$ cat config.mk
export PLATFORM = ihp-sg13g2
export DESIGN_NAME = mssd_frame_sched
export DESIGN_NICKNAME = d
export VERILOG_FILES = /design/src/rtl/mssd_pkg.sv /design/src/rtl/mssd_rr_arbiter.sv /design/src/rtl/mssd_frame_sched.sv
export SDC_FILE = /design/constraint.sdc
export NUM_CORES = 1
export LEC_CHECK = 0
export ABC_AREA = 0
export BUFFER_PORTS_ARGS = -buffer_cell sg13g2_buf_2
export CAP_MARGIN = 5
export CORE_UTILIZATION = 35
export CTS_BUF_LIST = sg13g2_buf_8 sg13g2_buf_16
export DETAILED_ROUTE_END_ITERATION = 6
export PLACE_DENSITY = 0.55
export RECOVER_POWER = 50
export REMOVE_ABC_BUFFERS = 1
export SLEW_MARGIN = 0
export SYNTH_ARGS = -nofsm -noshare
export SYNTH_HDL_FRONTEND = slang
export SYNTH_SLANG_ARGS = --single-unit
$ cat constraint.sdc
create_clock -name clk -period 1.48 [get_ports clk]
set_input_delay 0.148 -clock clk [delete_from_list [all_inputs] [get_ports clk]]
set_output_delay 0.148 -clock clk [all_outputs]
set_load 0.1 [all_outputs]
$ cat src/rtl/mssd_pkg.sv
// Shared constants and state encoding for the MSSD frame scheduler.
package mssd_pkg;

    localparam int unsigned ADDR_W    = 2;
    localparam logic        START_BIT = 1'b0;
    localparam logic        IDLE_BIT  = 1'b1;
    localparam int unsigned HDR_BITS  = 7;

    typedef enum logic [2:0] {
        IDLE,
        START,
        ADDR,
        LEN,
        DATA,
        GAP
    } sched_state_t;

endpackage

$ cat src/rtl/mssd_rr_arbiter.sv
// Combinational round-robin arbiter: first active request at or above ptr, wrapping modulo NREQ.
module mssd_rr_arbiter #(
    parameter int unsigned NREQ  = 4,
    parameter int unsigned PTR_W = $clog2(NREQ)
) (
    input  logic [NREQ-1:0]  req,
    input  logic [PTR_W-1:0] ptr,
    output logic [NREQ-1:0]  grant_c,
    output logic             valid_c
);

    logic             found;
    logic [PTR_W-1:0] j;

    always_comb begin
        grant_c = '0;
        found   = 1'b0;
        j       = '0;
        for (int unsigned k = 0; k < NREQ; k++) begin
            j = PTR_W'((32'(ptr) + k) % NREQ);
            if (!found && req[j]) begin
                grant_c[j] = 1'b1;
                found      = 1'b1;
            end
        end
        valid_c = found;
    end

endmodule

$ cat src/rtl/mssd_frame_sched.sv
// Round-robin frame scheduler serialising requester frames onto the MSSD serial line.
// Optional MSSD_SCHED_GAP_EN inserts GAP_CYCLES idle cycles after every frame.
module mssd_frame_sched
    import mssd_pkg::*;
#(
    parameter int unsigned NREQ       = 4,
    parameter int unsigned LEN_W      = 4,
    parameter int unsigned GAP_CYCLES = 2
) (
    input  logic                                clk,
    input  logic                                rst,
    input  logic [NREQ-1:0]                     req,
    input  logic [NREQ*ADDR_W-1:0]              dest,
    input  logic [NREQ*LEN_W-1:0]               len,
    input  logic [NREQ*((1 << LEN_W) - 1)-1:0]  data,
    output logic [NREQ-1:0]                     gnt,
    output logic [NREQ-1:0]                     done,
    output logic                                serOut,
    output logic                                busy
);

    localparam int unsigned PTR_W  = $clog2(NREQ);
    localparam int unsigned DATA_W = (1 << LEN_W) - 1;
    localparam int unsigned HDR_W  = ADDR_W + LEN_W;

    sched_state_t      state_q, state_d;
    logic [LEN_W-1:0]  cnt_q, cnt_d;
    logic [HDR_W-1:0]  hdr_q, hdr_d;
    logic [LEN_W-1:0]  len_q, len_d;
    logic [DATA_W-1:0] sh_q, sh_d;
    logic [NREQ-1:0]   owner_q, owner_d;
    logic [PTR_W-1:0]  ptr_q, ptr_d;
    logic [NREQ-1:0]   gnt_d, done_d;
    logic              ser_d, busy_d;
    logic              last_c;

    logic [NREQ-1:0]   grant_c;
    logic              valid_c;
    logic [PTR_W-1:0]  win_c;

`ifdef MSSD_SCHED_GAP_EN
    localparam int unsigned GAP_W = (GAP_CYCLES > 1) ? $clog2(GAP_CYCLES) : 1;
    logic [GAP_W-1:0] gap_q, gap_d;
`else
    logic unused_gap;
    assign unused_gap = ^GAP_CYCLES;
`endif

    mssd_rr_arbiter #(
        .NREQ  (NREQ),
        .PTR_W (PTR_W)
    ) u_arb (
        .req     (req),
        .ptr     (ptr_q),
        .grant_c (grant_c),
        .valid_c (valid_c)
    );

    // Winner index for field selection and pointer update
    always_comb begin
        win_c = '0;
        for (int unsigned k = 0; k < NREQ; k++) begin
            if (grant_c[k]) win_c = PTR_W'(k);
        end
    end

    // Next state; header goes out MSB first from a shift copy, payload LSB first
    always_comb begin
        state_d = state_q;
        cnt_d   = cnt_q;
        hdr_d   = hdr_q;
        len_d   = len_q;
        sh_d    = sh_q;
        owner_d = owner_q;
        ptr_d   = ptr_q;
        gnt_d   = '0;
        done_d  = '0;
        ser_d   = IDLE_BIT;
        last_c  = 1'b0;
`ifdef MSSD_SCHED_GAP_EN
        gap_d   = gap_q;
`endif
        case (state_q)
            IDLE: begin
                if (valid_c) begin
                    state_d = START;
                    ser_d   = START_BIT;
                    gnt_d   = grant_c;
                    owner_d = grant_c;
                    hdr_d   = {dest[32'(win_c)*ADDR_W +: ADDR_W], len[32'(win_c)*LEN_W +: LEN_W]};
                    len_d   = len[32'(win_c)*LEN_W +: LEN_W];
                    sh_d    = data[32'(win_c)*DATA_W +: DATA_W];
                    ptr_d   = (32'(win_c) == NREQ - 1) ? '0 : win_c + PTR_W'(1);
                end
            end
            START: begin
                state_d = ADDR;
                cnt_d   = LEN_W'(ADDR_W - 1);
                ser_d   = hdr_q[HDR_W-1];
                hdr_d   = hdr_q << 1;
            end
            ADDR: begin
                ser_d = hdr_q[HDR_W-1];
                hdr_d = hdr_q << 1;
                if (cnt_q == '0) begin
                    state_d = LEN;
                    cnt_d   = LEN_W'(LEN_W - 1);
                end else begin
                    cnt_d = cnt_q - LEN_W'(1);
                end
            end
            LEN: begin
                if (cnt_q != '0) begin
                    ser_d = hdr_q[HDR_W-1];
                    hdr_d = hdr_q << 1;
                    cnt_d = cnt_q - LEN_W'(1);
                end else if (len_q == '0) begin
                    last_c = 1'b1;
                end else begin
                    state_d = DATA;
                    ser_d   = sh_q[0];
                    sh_d    = sh_q >> 1;
                    cnt_d   = len_q - LEN_W'(1);
                end
            end
            DATA: begin
                if (cnt_q == '0) begin
                    last_c = 1'b1;
                end else begin
                    ser_d = sh_q[0];
                    sh_d  = sh_q >> 1;
                    cnt_d = cnt_q - LEN_W'(1);
                end
            end
            GAP: begin
`ifdef MSSD_SCHED_GAP_EN
                if (gap_q == '0) state_d = IDLE;
                else             gap_d   = gap_q - GAP_W'(1);
`else
                state_d = IDLE;
`endif
            end
            default: state_d = IDLE;
        endcase

        // Frame complete: report to owner and drop back to the line-idle side
        if (last_c) begin
            done_d = owner_q;
`ifdef MSSD_SCHED_GAP_EN
            state_d = GAP;
            gap_d   = GAP_W'(GAP_CYCLES - 1);
`else
            state_d = IDLE;
`endif
        end

        busy_d = (state_d == START) || (state_d == ADDR) ||
                 (state_d == LEN)   || (state_d == DATA);
    end

    always_ff @(posedge clk) begin
        if (rst) begin
            state_q <= IDLE;
            cnt_q   <= '0;
            hdr_q   <= '0;
            len_q   <= '0;
            sh_q    <= '0;
            owner_q <= '0;
            ptr_q   <= '0;
            gnt     <= '0;
            done    <= '0;
            serOut  <= IDLE_BIT;
            busy    <= 1'b0;
`ifdef MSSD_SCHED_GAP_EN
            gap_q   <= '0;
`endif
        end else begin
            state_q <= state_d;
            cnt_q   <= cnt_d;
            hdr_q   <= hdr_d;
            len_q   <= len_d;
            sh_q    <= sh_d;
            owner_q <= owner_d;
            ptr_q   <= ptr_d;
            gnt     <= gnt_d;
            done    <= done_d;
            serOut  <= ser_d;
            busy    <= busy_d;
`ifdef MSSD_SCHED_GAP_EN
            gap_q   <= gap_d;
`endif
        end
    end

endmodule

== Yosys cells after proc, flatten, opt, wreduce, memory -nomap -nowiden ==
Cells that the tools add are included.

* $add $sub $neg: 6
* Multipliers: 1
* Divide/modulo/power cells: 0
* $lt $le $gt $ge: 8
* Equal/unequal tests: 15
* Shift-type cells: 3
* Muxes and demuxes: 56
* Bitwise operators: 6
* Reductions and logical operators: 27

{| class="wikitable"
|+ Operators with widths
! cell !! number
|-
| 15-bit two-way mux || 4
|-
| 60-bit by 7-bit variable part select with 15-bit output || 1
|-
| 15-bit one-hot mux with 3 select lines || 1
|-
| 4-bit two-way mux || 8
|-
| 1-bit two-way mux || 20
|-
| 6-bit one-hot mux with 3 select lines || 1
|-
| 4-bit one-hot mux with 4 select lines || 1
|-
| 16-bit by 5-bit variable part select with 4-bit output || 1
|-
| 3-bit two-way mux || 5
|-
| 3-bit one-hot mux with 5 select lines || 1
|-
| 3-bit by 2-bit equality test with 1-bit output, second input constant || 4
|-
| 2-bit by 3-bit less-than comparator with 1-bit output, second input constant || 4
|-
| 6-bit two-way mux || 2
|-
| 4-bit bitwise OR || 3
|-
| 1-bit binary-select mux with 2-bit select || 4
|-
| 1-bit demux with 2-bit select || 4
|-
| 2-bit by 1-bit >= comparator with 1-bit output, second input constant || 4
|-
| 4-bit zero test || 2
|-
| 2-bit inequality test, second input constant || 4
|-
| 4-bit nonzero test || 2
|-
| 8-bit by 4-bit variable part select with 2-bit output || 1
|-
| 4-bit by 1-bit subtractor with 4-bit output, second input constant || 2
|-
| 1-bit logical AND || 7
|-
| 3-bit by 1-bit equality test with 1-bit output, second input constant || 2
|-
| other kinds (20) || 34
|}

* Register bits: 48
* Latch bits: 0
* Memory bits (writable): 0
* ROM bits: 0
* Input port bits: 90
* Output and inout port bits: 10
* Word-level logic and storage cells: 133
* Memories kept: 0

== Logic depth before layout (Yosys ltp) ==
Gate-level depths: netlist (run 1).

* Depth in word-level cells: 19
* Gate-level depth with buffers: 10
* Gate-level depth less buffers: 6

== By module ==
From an unflattened synthesis (run 1), not the netlist that was laid out.

* Cell total of the unflattened synthesis: 426
* Area total of the unflattened synthesis: 6123.4 µm²

{| class="wikitable"
|+ Modules (own cells, without submodules)
! module !! times used !! cells an instance !! area an instance (µm²) !! seq. area each (µm²)
|-
| mssd_frame_sched || 1 || 404 || 5923.8 || 2351.5
|-
| mssd_rr_arbiter || 1 || 22 || 199.6 || 0.0
|}

== Worst setup path before layout (run 1) ==
No wires, ideal clock.

* Path kind: reg-to-reg
* Start point: register state_q[0]
* End point: register sh_q[4]
* Setup time: 127 ps
* Arrival time: 1127 ps
* Required time: 1353 ps
* Setup slack: 225 ps
* Stages on the path, launching flop included: 11
* Buffers on the path: 4
* Period minus slack after synthesis: 1255 ps
* Cell sequence: dfrbpq_1 buf_2 nor2_1 and2_1 buf_2 a221oi_1 and2_1 buf_2 buf_8 nand2_1 o21ai_1

* Longest elaborated chain between the ends: 3
* Elaborated cells between the ends (all ways): 10
* Classes of those cells: eq/ne: 6; mux: 1; reduce/logical: 3

{| class="wikitable"
|+ RTL lines
! item !! RTL line !! RTL
|-
| start, declared || mssd_frame_sched.sv:26 || <nowiki>sched_state_t state_q, state_d;</nowiki>
|-
| start signal, assigned || mssd_frame_sched.sv:178 || <nowiki>state_q <= state_d;</nowiki>
|-
| 3-bit by 2-bit equality test with 1-bit output, or another cell as far along || mssd_frame_sched.sv:83 || <nowiki>case (state_q)</nowiki>
|-
| 2-bit inequality test (no source line), or another cell as far along || -- ||
|-
| 5-bit AND reduction (no source line) || -- ||
|-
| end signal, assigned || mssd_frame_sched.sv:167 || <nowiki>sh_q <= '0;</nowiki>
|-
| end signal, assigned || mssd_frame_sched.sv:182 || <nowiki>sh_q <= sh_d;</nowiki>
|-
| end, declared || mssd_frame_sched.sv:30 || <nowiki>logic [DATA_W-1:0] sh_q, sh_d;</nowiki>
|}

Several ways; a longest one is shown, not always the timed one.
A chain may end at the register's enable or synchronous reset.

== Final worst setup path (run 1) ==
* Start point: register ptr_q[1]
* End point: register hdr_q[5]

* Longest elaborated chain between the ends: 18
* Elaborated cells between the ends (all ways): 56
* Classes of those cells: add/sub: 3; order compare: 8; eq/ne: 1; shift: 1; mux: 29; bitwise: 3; reduce/logical: 11

{| class="wikitable"
|+ RTL lines
! item !! RTL line !! RTL
|-
| start, declared || mssd_frame_sched.sv:32 || <nowiki>logic [PTR_W-1:0] ptr_q, ptr_d;</nowiki>
|-
| start signal, assigned || mssd_frame_sched.sv:184 || <nowiki>ptr_q <= ptr_d;</nowiki>
|-
| parallel branches: the longest is 18 deep, another holds 2-bit by 3-bit less-than comparator with 1-bit output || -- ||
|-
| end signal, assigned || mssd_frame_sched.sv:180 || <nowiki>hdr_q <= hdr_d;</nowiki>
|-
| end, declared || mssd_frame_sched.sv:28 || <nowiki>logic [HDR_W-1:0] hdr_q, hdr_d;</nowiki>
|}

Parallel ways; which one is timed is not known. The select of a mux whose other input is x is not followed.

==> results.md, run 1 <==
* Die Width at 162 µm
* Flops & latches, synth at 48
* Fin. max-slew vios at 0
* Detailed Route WL at 13000 µm
* Max-fanout violation count at 0
* Post-synth cell types at 31
* HPWL after DPL at 10900 µm
* Clock latency at the later pin of the worst-skew pair at 0.17 ns
* Layout filler cell count at 999
* Vias/cell at 5.47
* Vias in the first global route at 3250
* Pwr dens at 778 mW/mm²
* Yosys top cell area share at 41.9%
* Worst Setup End Kind: flop
* DR DRC count at 0
* Placed Area at 0.00707 mm²
* Finished Layout Cells at 569
* CTS tree: done
* Worst setup margin at 0.138 ns
* I/O pins at 100
* Startpoint types: flop
* Die area at 0.0261 mm²
* Root Driver: buf_8
* Outcome: complete, no violations
* RePlAce Congestion at 0.545
* Main synth FF type: dfrbpq_1
* Clock transition at path regs at 0.03 ns
* Post-Layout Inst Area at 0.00739 mm²
* Synth area leader: dfrbpq_1
* Router iterations before antenna repair at 4
* Total Routing Usage GR at 6.83%
* Wirelength per Cell at 22.9 µm
* Leakage at 553 nW
* Nets@finish at 661
* Post-Syn Instances at 372
* Setup violations, final at 0
* GR Overflow Total at 0
* Yosys warns at 1
* Finished Core Util at 46.9%
* Unrepaired setup endpoints after global routing: no
* Initial antenna violation count at 0
* Share of layout cells above drive strength 1 at 21.6%
* Worst-Margin Slew at 0.430 ns
* Core Area at 0.0157 mm²
* Via count at 3114
* Placed insts at 547
* Final hold violation count at 0
* Largest net degree at the start of global routing at 9
* Post-route ant nets at 0
* Initial Util at 35.6%
* CTS H-Tree Depth at 3
* Post-Synthesis Cell Area at 0.00561 mm²
* FMAX at 0.745 GHz
* Crit Path Max Fanout at 8
* Crit share post-route at 90.7%
* Crit path time final at 1.34 ns
* Worst min path class: primary input to flop
* Skew final at 0.00372 ns
* Max-slew headroom at 82.9%
* Max-Cap Viols at 0
* Crit path required time at 1.52 ns
* DR iter-0 viols at 213
* Die height at 162 µm
* Avg Inst Size Synth at 15.1 µm²
* Clock Tree Buf Depth at 2
* IO buf count at 99
* Inserted Diodes at 0
* Area Overhead vs Synth at 31.7%
* Dpl ws at 0.0396 ns
* Hold Buf Count CTS at 0
* Clk sinks at 48
* Tap cells at 0
* Critical path type: flop to flop
* Seq/Total Area, Yosys at 41.9%
* First-pass GRT wire length at 20500 µm
* IR drop worst, VDD at 13.2 mV
* WP data arrival at 1.38 ns
* Synth top area cells: dfrbpq_1, o21ai_1, mux2_1, a221oi_1, nand2_1
* FP Rows at 33
* CTS buffer count at 9
## critical path: stages, from the launching register on
cell	delay (ns)
dfrbpq_1	0.21
buf_2	0.13
a21o_1	0.12
a221oi_1	0.14
buf_1	0.22
mux2_1	0.22
o21ai_1	0.09
a221oi_1	0.08
## repair_timing
item | CTS | global route
endpoints found under the setup margin | 0 | 21
setup buffers | 0 | 13
resized for setup | 0 | 7
## through the flow
| step | hold slack, ns | setup TNS (ns) | power, W |
|---|---|---|---|
| 2_1_floorplan | 0.201 | -1.09 | 0.00403 |
| 3_3_place_gp | 0.264 | 0 | 0.00490 |
| 3_5_place_dp | 0.267 | 0 | 0.00492 |
| 4_1_cts | 0.134 | 0 | 0.00571 |
| 5_1_grt | 0.142 | 0 | 0.00616 |
| 6_report | 0.147 | 0 | 0.00575 |
## cell usage after synthesis (3+ instances only)
cell,n
nor2b_1,8
a22oi_1,5
inv_1,27
buf_2,6
buf_4,4
nor2_1,16
nand2b_1,8
o21ai_1,69
and3_1,5
a21o_1,5
dfrbpq_1,48
nand3b_1,3
or3_1,4
a221oi_1,25
a21oi_1,20
nor2_2,3
nand3_1,8
and2_1,10
or2_1,4
nand2_1,36
nor3_1,11
buf_1,12
buf_8,3
mux2_1,23
## power breakdown
group          internal, W  switching [W]
Clock             0.000447       0.000321
Combinational      0.00107        0.00136
Sequential         0.00238       0.000181
Total              0.00389        0.00186
## layer usage
layer   up-vias  global-route usage (%)  routed length, µm
Metal1     1714                       -                  -
Metal2     1339                    16.1               6820
Metal3       61                    11.7               5950
Metal4        0                       0                235
Metal5        -                       0                  0
## state kept, by name (all words and copies together), names as in the netlist
name     flops
cnt_q        4
sh_q        15
gnt          4
ptr_q        2
serOut       1
owner_q      4
len_q        4
hdr_q        6
done         4
busy         1
state_q      3
## cell families (layout without fill, tap and decap cells)
kind of cell / after synthesis / count (layout) / synth area share (%)
and+or+nand+nor: 123 / 123 / 19.9
other: 1 / 48 / 0.129
buffers and inverters: 52 / 202 / 7.44
muxes: 23 / 23 / 7.44
DFF: 48 / 48 / 41.9
xor gates and xnor gates: 1 / 1 / 0.259
AOI/OAI and AO/OA: 124 / 124 / 23.0
## cell type report
cell class                      count  area (µm²)  share of cell area [%]
Clock buffer                        9         212                    2.87
Inverter                           27         147                    1.99
Multi-Input combinational cell    271        2840                    38.5
Sequential cell                    48        2350                    31.8
Tie cell                           48         348                    4.71
Timing Repair Buffer              166        1490                    20.1
## layout by cell type (no fill, tap or decap), types with 5 or more instances in the layout
| cell type | n |
|---|---|
| dfrbpq_1 | 48 |
| nand3_1 | 8 |
| nand2b_1 | 8 |
| nor3_1 | 12 |
| mux2_1 | 23 |
| a221oi_1 | 25 |
| buf_1 | 62 |
| nand2_1 | 35 |
| o21ai_1 | 69 |
| nor2_1 | 15 |
| a21o_1 | 5 |
| a22oi_1 | 5 |
| inv_1 | 27 |
| buf_8 | 14 |
| a21oi_1 | 20 |
| tiehi | 48 |
| buf_2 | 95 |
| and2_1 | 9 |
| nor2b_1 | 6 |
| and3_1 | 5 |
## path summary, 6_finish.rpt
path	startpoint	endpoint	slack [ns]	cells past startpoint
worst min register to register	owner_q[1]	done[1]	0.27	1
worst max-delay path	ptr_q[1]	hdr_q[5]	0.14	7
worst min-delay path	rst	cnt_q[0]	0.15	2
worst max register to register	ptr_q[1]	hdr_q[5]	0.14	7
(Power assumes the default switching activity.)
==> run 2: changes to the inputs <==
--- a/config.mk
+++ b/config.mk
@@ -7,7 +7,7 @@
 export LEC_CHECK = 0
 export ABC_AREA = 0
 export BUFFER_PORTS_ARGS = -buffer_cell sg13g2_buf_2
-export CAP_MARGIN = 5
+export CAP_MARGIN = 20
 export CORE_UTILIZATION = 35
 export CTS_BUF_LIST = sg13g2_buf_8 sg13g2_buf_16
 export DETAILED_ROUTE_END_ITERATION = 6
==> constraint.sdc (replaced) <==
create_clock -name clk -period 1.48 [get_ports clk]
set_input_delay 0.296 -clock clk [delete_from_list [all_inputs] [get_ports clk]]
set_output_delay 0.296 -clock clk [all_outputs]
set_load 0.1 [all_outputs]
==> run 2 against run 1 <==
Cell count shrank 1.2%. Utilization is 0.15 points lower. Setup slack lost 0.045 ns. Via count increased by 1.2%. Combinational power about the same. Maximum frequency fell by 3.3%. Clock skew barely moved. Sequential power about the same. Non-clock buffer count shrank 7. Critical path type unchanged.
==> results.md, run 2 (same netlist as run 1, synthesis figures left out) <==
* Dpl ws at -0.0981 ns (was 0.0396 ns)
* Number of flip-flops in the largest register at 15 (unchanged)
* Slowest CP cell: dfrbpq_1 (was buf_1)
* Max-Cap Viols at 0 (unchanged)
* Worst-Margin Slew at 0.434 ns (was 0.430 ns)
* Root Driver: buf_8 (unchanged)
* Setup violations, final at 0 (unchanged)
* I/O pins at 100 (unchanged)
* CTS H-Tree Depth at 3 (unchanged)
* Wirelength per Cell at 23.4 µm (was 22.9 µm)
* Max-fanout violation count at 0 (unchanged)
* Finished Core Util at 46.8% (was 46.9%)
* CTS tree: done (unchanged)
* CP top delay family: simple AND/OR/NAND/NOR gates (was compound AO/OA/AOI/OAI gates)
* Crit Path Max Fanout at 7 (was 8)
* First-pass GRT wire length at 20900 µm (was 20500 µm)
* Area Overhead vs Synth at 31.3% (was 31.7%)
* Router iterations before antenna repair at 4 (unchanged)
* Max-slew headroom at 82.7% (was 82.9%)
* WP data arrival at 1.43 ns (was 1.38 ns)
* Initial antenna violation count at 0 (unchanged)
* Leakage at 557 nW (was 553 nW)
* Hold WS at 0.270 ns (was 0.147 ns)
* R2r startpoint: state_q[1] (was ptr_q[1])
* Top Registers: sh_q (15), hdr_q (6) (unchanged)
* Worst min path class: flop to flop (was primary input to flop)
* Outcome: complete, no violations (unchanged)
* Final hold violation count at 0 (unchanged)
* Clock latency at the later pin of the worst-skew pair at 0.17 ns (about the same)
* Die Width at 162 µm (unchanged)
* Most frequent cells in the layout: buf_2, o21ai_1, buf_1 (unchanged)
* DR iter-0 viols at 241 (was 213)
* Setup crit start: state_q[1] (was ptr_q[1])
* IR drop worst, VDD at 8.60 mV (was 13.2 mV)
* Total Routing Usage GR at 6.88% (was 6.83%)
* DR DRC count at 0 (unchanged)
* Clk sinks at 48 (unchanged)
* Skew final at 0.00383 ns (was 0.00372 ns)
* IO buf count at 99 (unchanged)
* Die area at 0.0261 mm² (unchanged)
* Fin. max-slew vios at 0 (unchanged)
* Hold Crit Start: owner_q[2] (was rst)
* Share of layout cells above drive strength 1 at 23.1% (was 21.6%)
* GR Overflow Total at 0 (unchanged)
* Critical path type: flop to flop (unchanged)
* Crit path required time at 1.52 ns (about the same)
* Nets@finish at 654 (was 661)
* Inserted Diodes at 0 (unchanged)
* FP Rows at 33 (unchanged)
* Pwr dens at 779 mW/mm² (was 778 mW/mm²)
* Via count at 3151 (was 3114)
* CP max stage delay at 0.25 ns (was 0.22 ns)
* Tap cells at 0 (unchanged)
* Cells along the critical path: nor2_1 -> buf_1 -> a21oi_1 -> nand3_1 -> nor3_1 -> a22oi_1 -> o21ai_1 (was buf_2 -> a21o_1 -> a221oi_1 -> buf_1 -> mux2_1 -> o21ai_1 -> a221oi_1)
* Vias in the first global route at 3317 (was 3250)
* Vias/cell at 5.61 (was 5.47)
* Core Area at 0.0157 mm² (unchanged)
* FMAX at 0.721 GHz (was 0.745 GHz)
* Commonest non-fill, non-tap cell in the layout: buf_2 (unchanged)
* Clock Tree Buf Depth at 2 (unchanged)
* Worst setup margin at 0.0924 ns (was 0.138 ns)
* Largest net degree at the start of global routing at 9 (unchanged)
* Worst Setup End Kind: flop (unchanged)
* Clock transition at path regs at 0.03 ns (about the same)
* RePlAce Congestion at 0.541 (was 0.545)
* Most flop-heavy register: sh_q (unchanged)
* Initial Util at 35.6% (unchanged)
* Startpoint types: flop (unchanged)
* Buf/Inv on CP at 1 (was 2)
* Post-route ant nets at 0 (unchanged)
* CTS buffer count at 9 (unchanged)
* Detailed Route WL at 13100 µm (was 13000 µm)
* Crit path time final at 1.39 ns (was 1.34 ns)
* HPWL after DPL at 10900 µm (about the same)
* Crit share post-route at 93.8% (was 90.7%)
* Die height at 162 µm (unchanged)
==> run 2: changes by cell type in the layout (fill, tap and decap cells not counted), moves of 2 or more <==
| cell | delta |
|---|---|
| buf_1 | -13 |
| nor3_2 | +2 |
| nor3_1 | -2 |
| buf_2 | +6 |
==> run 2: where the power goes <==
group / switching [W] / internal [W] / total, W
clock: 0.000316 / 0.000447 / 0.000764
combinational: 0.00134 / 0.00106 / 0.00240
sequential: 0.000201 / 0.00238 / 0.00258
total: 0.00186 / 0.00388 / 0.00574
==> run 2: metrics by stage <==
step	area [µm²]	power (W)	instances	TNS [ns]
2_1_floorplan	5680	0.00403	394	-1.20
3_3_place_gp	7110	0.00493	548	-1.20
3_5_place_dp	7110	0.00495	548	-1.12
4_1_cts	7320	0.00574	557	0
5_1_grt	7370	0.00614	562	-0.00989
6_report	7370	0.00574	562	0
==> run 2: layout make-up <==
type                       instances  area [µm²]
fill                             974        8380
multi-input combinational        271        2850
sequential                        48        2350
timing repair buffer             159        1460
tie                               48         348
clock buffer                       9         212
inverter                          27         147
==> run 2: path summary, 6_finish.rpt <==
path / to / slack [ns] / cells after the start
worst max register to register: hdr_q[3] / 0.09 / 7
worst max-delay path: hdr_q[3] / 0.09 / 7
worst min-delay path: done[2] / 0.27 / 1
worst min register to register: done[2] / 0.27 / 1
==> run 2: worst register-to-register path: cells and delay by family (launching register included) <==
kind,cells,stage delay [ns]
AO/OA/AOI/OAI,3,0.39
flip-flops,1,0.25
AND/OR/NAND/NOR,3,0.51
buffers and inverters,1,0.10
==> run 2: what timing repair did <==
action	CTS	global route
setup buffers	0	5
endpoints found under the hold margin	0	0
setup endpoints to repair	0	17
hold buffers	0	0
gates resized for setup	0	9
==> run 2: per-layer routing <==
| metal | track usage (%) | wire (µm) |
|---|---|---|
| Metal2 | 16.7 | 6940 |
| Metal3 | 11.4 | 5980 |
| Metal4 | 0 | 220 |
| Metal5 | 0 | 0 |
==> run 3: changes to the inputs <==
--- a/config.mk
+++ b/config.mk
@@ -8,10 +8,10 @@
 export ABC_AREA = 0
 export BUFFER_PORTS_ARGS = -buffer_cell sg13g2_buf_2
 export CAP_MARGIN = 20
-export CORE_UTILIZATION = 35
+export CORE_UTILIZATION = 45
 export CTS_BUF_LIST = sg13g2_buf_8 sg13g2_buf_16
 export DETAILED_ROUTE_END_ITERATION = 6
-export PLACE_DENSITY = 0.55
+export PLACE_DENSITY = 0.69
 export RECOVER_POWER = 50
 export REMOVE_ABC_BUFFERS = 1
 export SLEW_MARGIN = 0
==> run 3 against run 2 <==
Setup slack improved by 0.0055 ns. Count of clock-buffer cells in the layout is the same. Clock skew fell by 0.00067 ns. Critical path type unchanged. Sequential power about the same. Register-to-register slack hardly changed. Final area shrank 1.5%. Hold slack better by 0.0026 ns. Power is 1.6% lower. Non-clock buffer count is 5 lower. Clock power is 0.7% lower. Via count is 0.67% lower.
==> results.md, run 3 (same netlist as run 1, synthesis figures left out) <==
* Nets@finish at 649 (was 654)
* Internal power at 0.00380 W (was 0.00388 W)
* Inserted Diodes at 0 (unchanged)
* Layout filler cell count at 709 (was 974)
* CTS H-Tree Depth at 3 (unchanged)
* Crit path top cell by count: o21ai_1
* Clock Tree Buf Depth at 2 (unchanged)
* WP data arrival at 1.42 ns (was 1.43 ns)
* P_sw at 0.00185 W (was 0.00186 W)
* Setup violations, final at 0 (unchanged)
* Metal2 layer usage reported by global route at 21.0% (was 16.7%)
* Tap cells at 0 (unchanged)
* Outcome: complete, no violations (unchanged)
* Clock transition at path regs at 0.03 ns (about the same)
* Sequential share of power at 45.8% (was 45.0%)
* Worst Setup End Kind: flop (unchanged)
* Die Width at 147 µm (was 162 µm)
* Comb power frac at 40.8% (was 41.7%)
* Global route hottest layer: Metal2 (unchanged)
* Worst-Margin Slew at 0.431 ns (was 0.434 ns)
* Vias in the first global route at 3236 (was 3317)
* Cells along the critical path: nor2b_1 -> and3_1 -> a221oi_1 -> buf_1 -> nor2_2 -> buf_2 -> o21ai_1 -> o21ai_1 (was nor2_1 -> buf_1 -> a21oi_1 -> nand3_1 -> nor3_1 -> a22oi_1 -> o21ai_1)
* Most frequent cells in the layout: buf_2, o21ai_1, buf_1 (unchanged)
* Area Overhead vs Synth at 29.4% (was 31.3%)
* FMAX at 0.724 GHz (was 0.721 GHz)
* Core Area at 0.0122 mm² (was 0.0157 mm²)
* Worst min path class: flop to flop (unchanged)
* Final hold violation count at 0 (unchanged)
* Leakage at 343 nW (was 557 nW)
* Clk sinks at 48 (unchanged)
* Skew final at 0.00317 ns (was 0.00383 ns)
* Max-Cap Viols at 0 (unchanged)
* Largest net degree at the start of global routing at 9 (unchanged)
* Worst setup margin at 0.0979 ns (was 0.0924 ns)
* Commonest non-fill, non-tap cell in the layout: buf_2 (unchanged)
* Max-fanout violation count at 0 (unchanged)
* Die area at 0.0215 mm² (was 0.0261 mm²)
* CTS tree: done (unchanged)
* Crit path required time at 1.51 ns (was 1.52 ns)
* Clock latency at the later pin of the worst-skew pair at 0.17 ns (about the same)
* Critical path type: flop to flop (unchanged)
* Root Driver: buf_8 (unchanged)
* Via count at 3130 (was 3151)
* Metal3 track demand over resource at 12.6% (was 11.4%)
* Setup crit start: state_q[1] (unchanged)
* CTS buffer count at 9 (unchanged)
* DR DRC count at 0 (unchanged)
* Wirelength per Cell at 23.2 µm (was 23.4 µm)
* Die height at 147 µm (was 162 µm)
* Dpl ws at -0.0464 ns (was -0.0981 ns)
* Max-slew headroom at 82.8% (was 82.7%)
* Vias/cell at 5.62 (was 5.61)
* Detailed Route WL at 12900 µm (was 13100 µm)
* RePlAce Congestion at 0.546 (was 0.541)
* Clock share of power at 13.4% (was 13.3%)
* Switching share of total power at 32.7% (was 32.4%)
* Crit Path Max Fanout at 8 (was 7)
* CP max stage delay at 0.25 ns (about the same)
* Total Routing Usage GR at 8.18% (was 6.88%)
* Top Registers: sh_q (15), hdr_q (6) (unchanged)
* Pwr dens at 779 mW/mm² (about the same)
* Startpoint types: flop (unchanged)
* Post-Layout Inst Area at 0.00726 mm² (was 0.00737 mm²)
* R2r startpoint: state_q[1] (unchanged)
* Number of flip-flops in the largest register at 15 (unchanged)
* Hold Crit Start: owner_q[2] (unchanged)
* IO buf count at 99 (unchanged)
* Slowest CP cell: dfrbpq_1 (unchanged)
* FP Rows at 29 (was 33)
* HPWL after DPL at 10800 µm (was 10900 µm)
* GR Layer Usage Metal4 at 0.129% (was 0%)
* IR drop worst, VDD at 17.2 mV (was 8.60 mV)
* Crit path time final at 1.38 ns (was 1.39 ns)
* DR iter-0 viols at 305 (was 241)
* Most flop-heavy register: sh_q (unchanged)
* Initial Util at 46.0% (was 35.6%)
* GR Overflow Total at 0 (unchanged)
* First-pass GRT wire length at 20400 µm (was 20900 µm)
* Crit share post-route at 93.4% (was 93.8%)
* I/O pins at 100 (unchanged)
* Fin. max-slew vios at 0 (unchanged)
* Placed Area at 0.00704 mm² (was 0.00711 mm²)
* Post-route ant nets at 0 (unchanged)
* Share of layout cells above drive strength 1 at 21.9% (was 23.1%)
* Router iterations before antenna repair at 4 (unchanged)
* Initial antenna violation count at 0 (unchanged)
-- run 3: power by group through the flow --
stage	Combinational [W]	Sequential [W]	Clock (W)
finish	0.00230	0.00259	0.000759
floorplan	0.00136	0.00267	0
global route	0.00257	0.00263	0.000825
detailed placement	0.00227	0.00260	0
CTS	0.00228	0.00259	0.000773
global placement	0.00224	0.00259	0
-- run 3: final cells by class --
cell class	instances	area [µm²]	area share, %
Multi-Input combinational cell	271	2830	39.0
Sequential cell	48	2350	32.4
Timing Repair Buffer	154	1370	18.9
Clock buffer	9	212	2.93
Inverter	27	147	2.02
Tie cell	48	348	4.80
-- run 3: path summary, 6_finish.rpt --
path	end	slack, ns	cells past startpoint
worst max-delay path	sh_q[7]	0.1	8
worst min-delay path	done[2]	0.27	1
worst max register to register	sh_q[7]	0.1	8
worst min register to register	done[2]	0.27	1
-- run 3: per-layer routing --
| layer | routed length, µm | vias to the layer above |
|---|---|---|
| Metal2 | 7090 | 1368 |
| Metal1 | - | 1688 |
| Metal5 | 0 | - |
| Metal4 | 404 | 0 |
| Metal3 | 5440 | 74 |
-- run 3: what timing repair did --
item	CTS	global route
setup endpoints to repair	0	17
setup buffers	0	3
gates resized for setup	0	7
hold buffers	0	0
-- run 3: metrics by stage --
| step | total power, W | TNS, ns | util, % | instances | hold slack, ns |
|---|---|---|---|---|---|
| finish | 0.00565 | 0 | 59.5 | 557 | 0.273 |
| global route | 0.00602 | -0.0321 | 59.5 | 557 | 0.290 |
| CTS | 0.00564 | 0 | 59.4 | 554 | 0.275 |
| detailed placement | 0.00487 | -0.211 | 57.7 | 545 | 0.266 |
| global placement | 0.00482 | 0 | 57.7 | 545 | 0.265 |
| floorplan | 0.00403 | -1.20 | - | 394 | 0.255 |
-- run 3: worst max-delay path: cells and delay by family, from the launching register on --
family | cells | cell delay [ns]
and+or+nand+nor | 3 | 0.46
buffers and inverters | 2 | 0.25
DFF | 1 | 0.25
AOI/OAI and AO/OA | 3 | 0.29
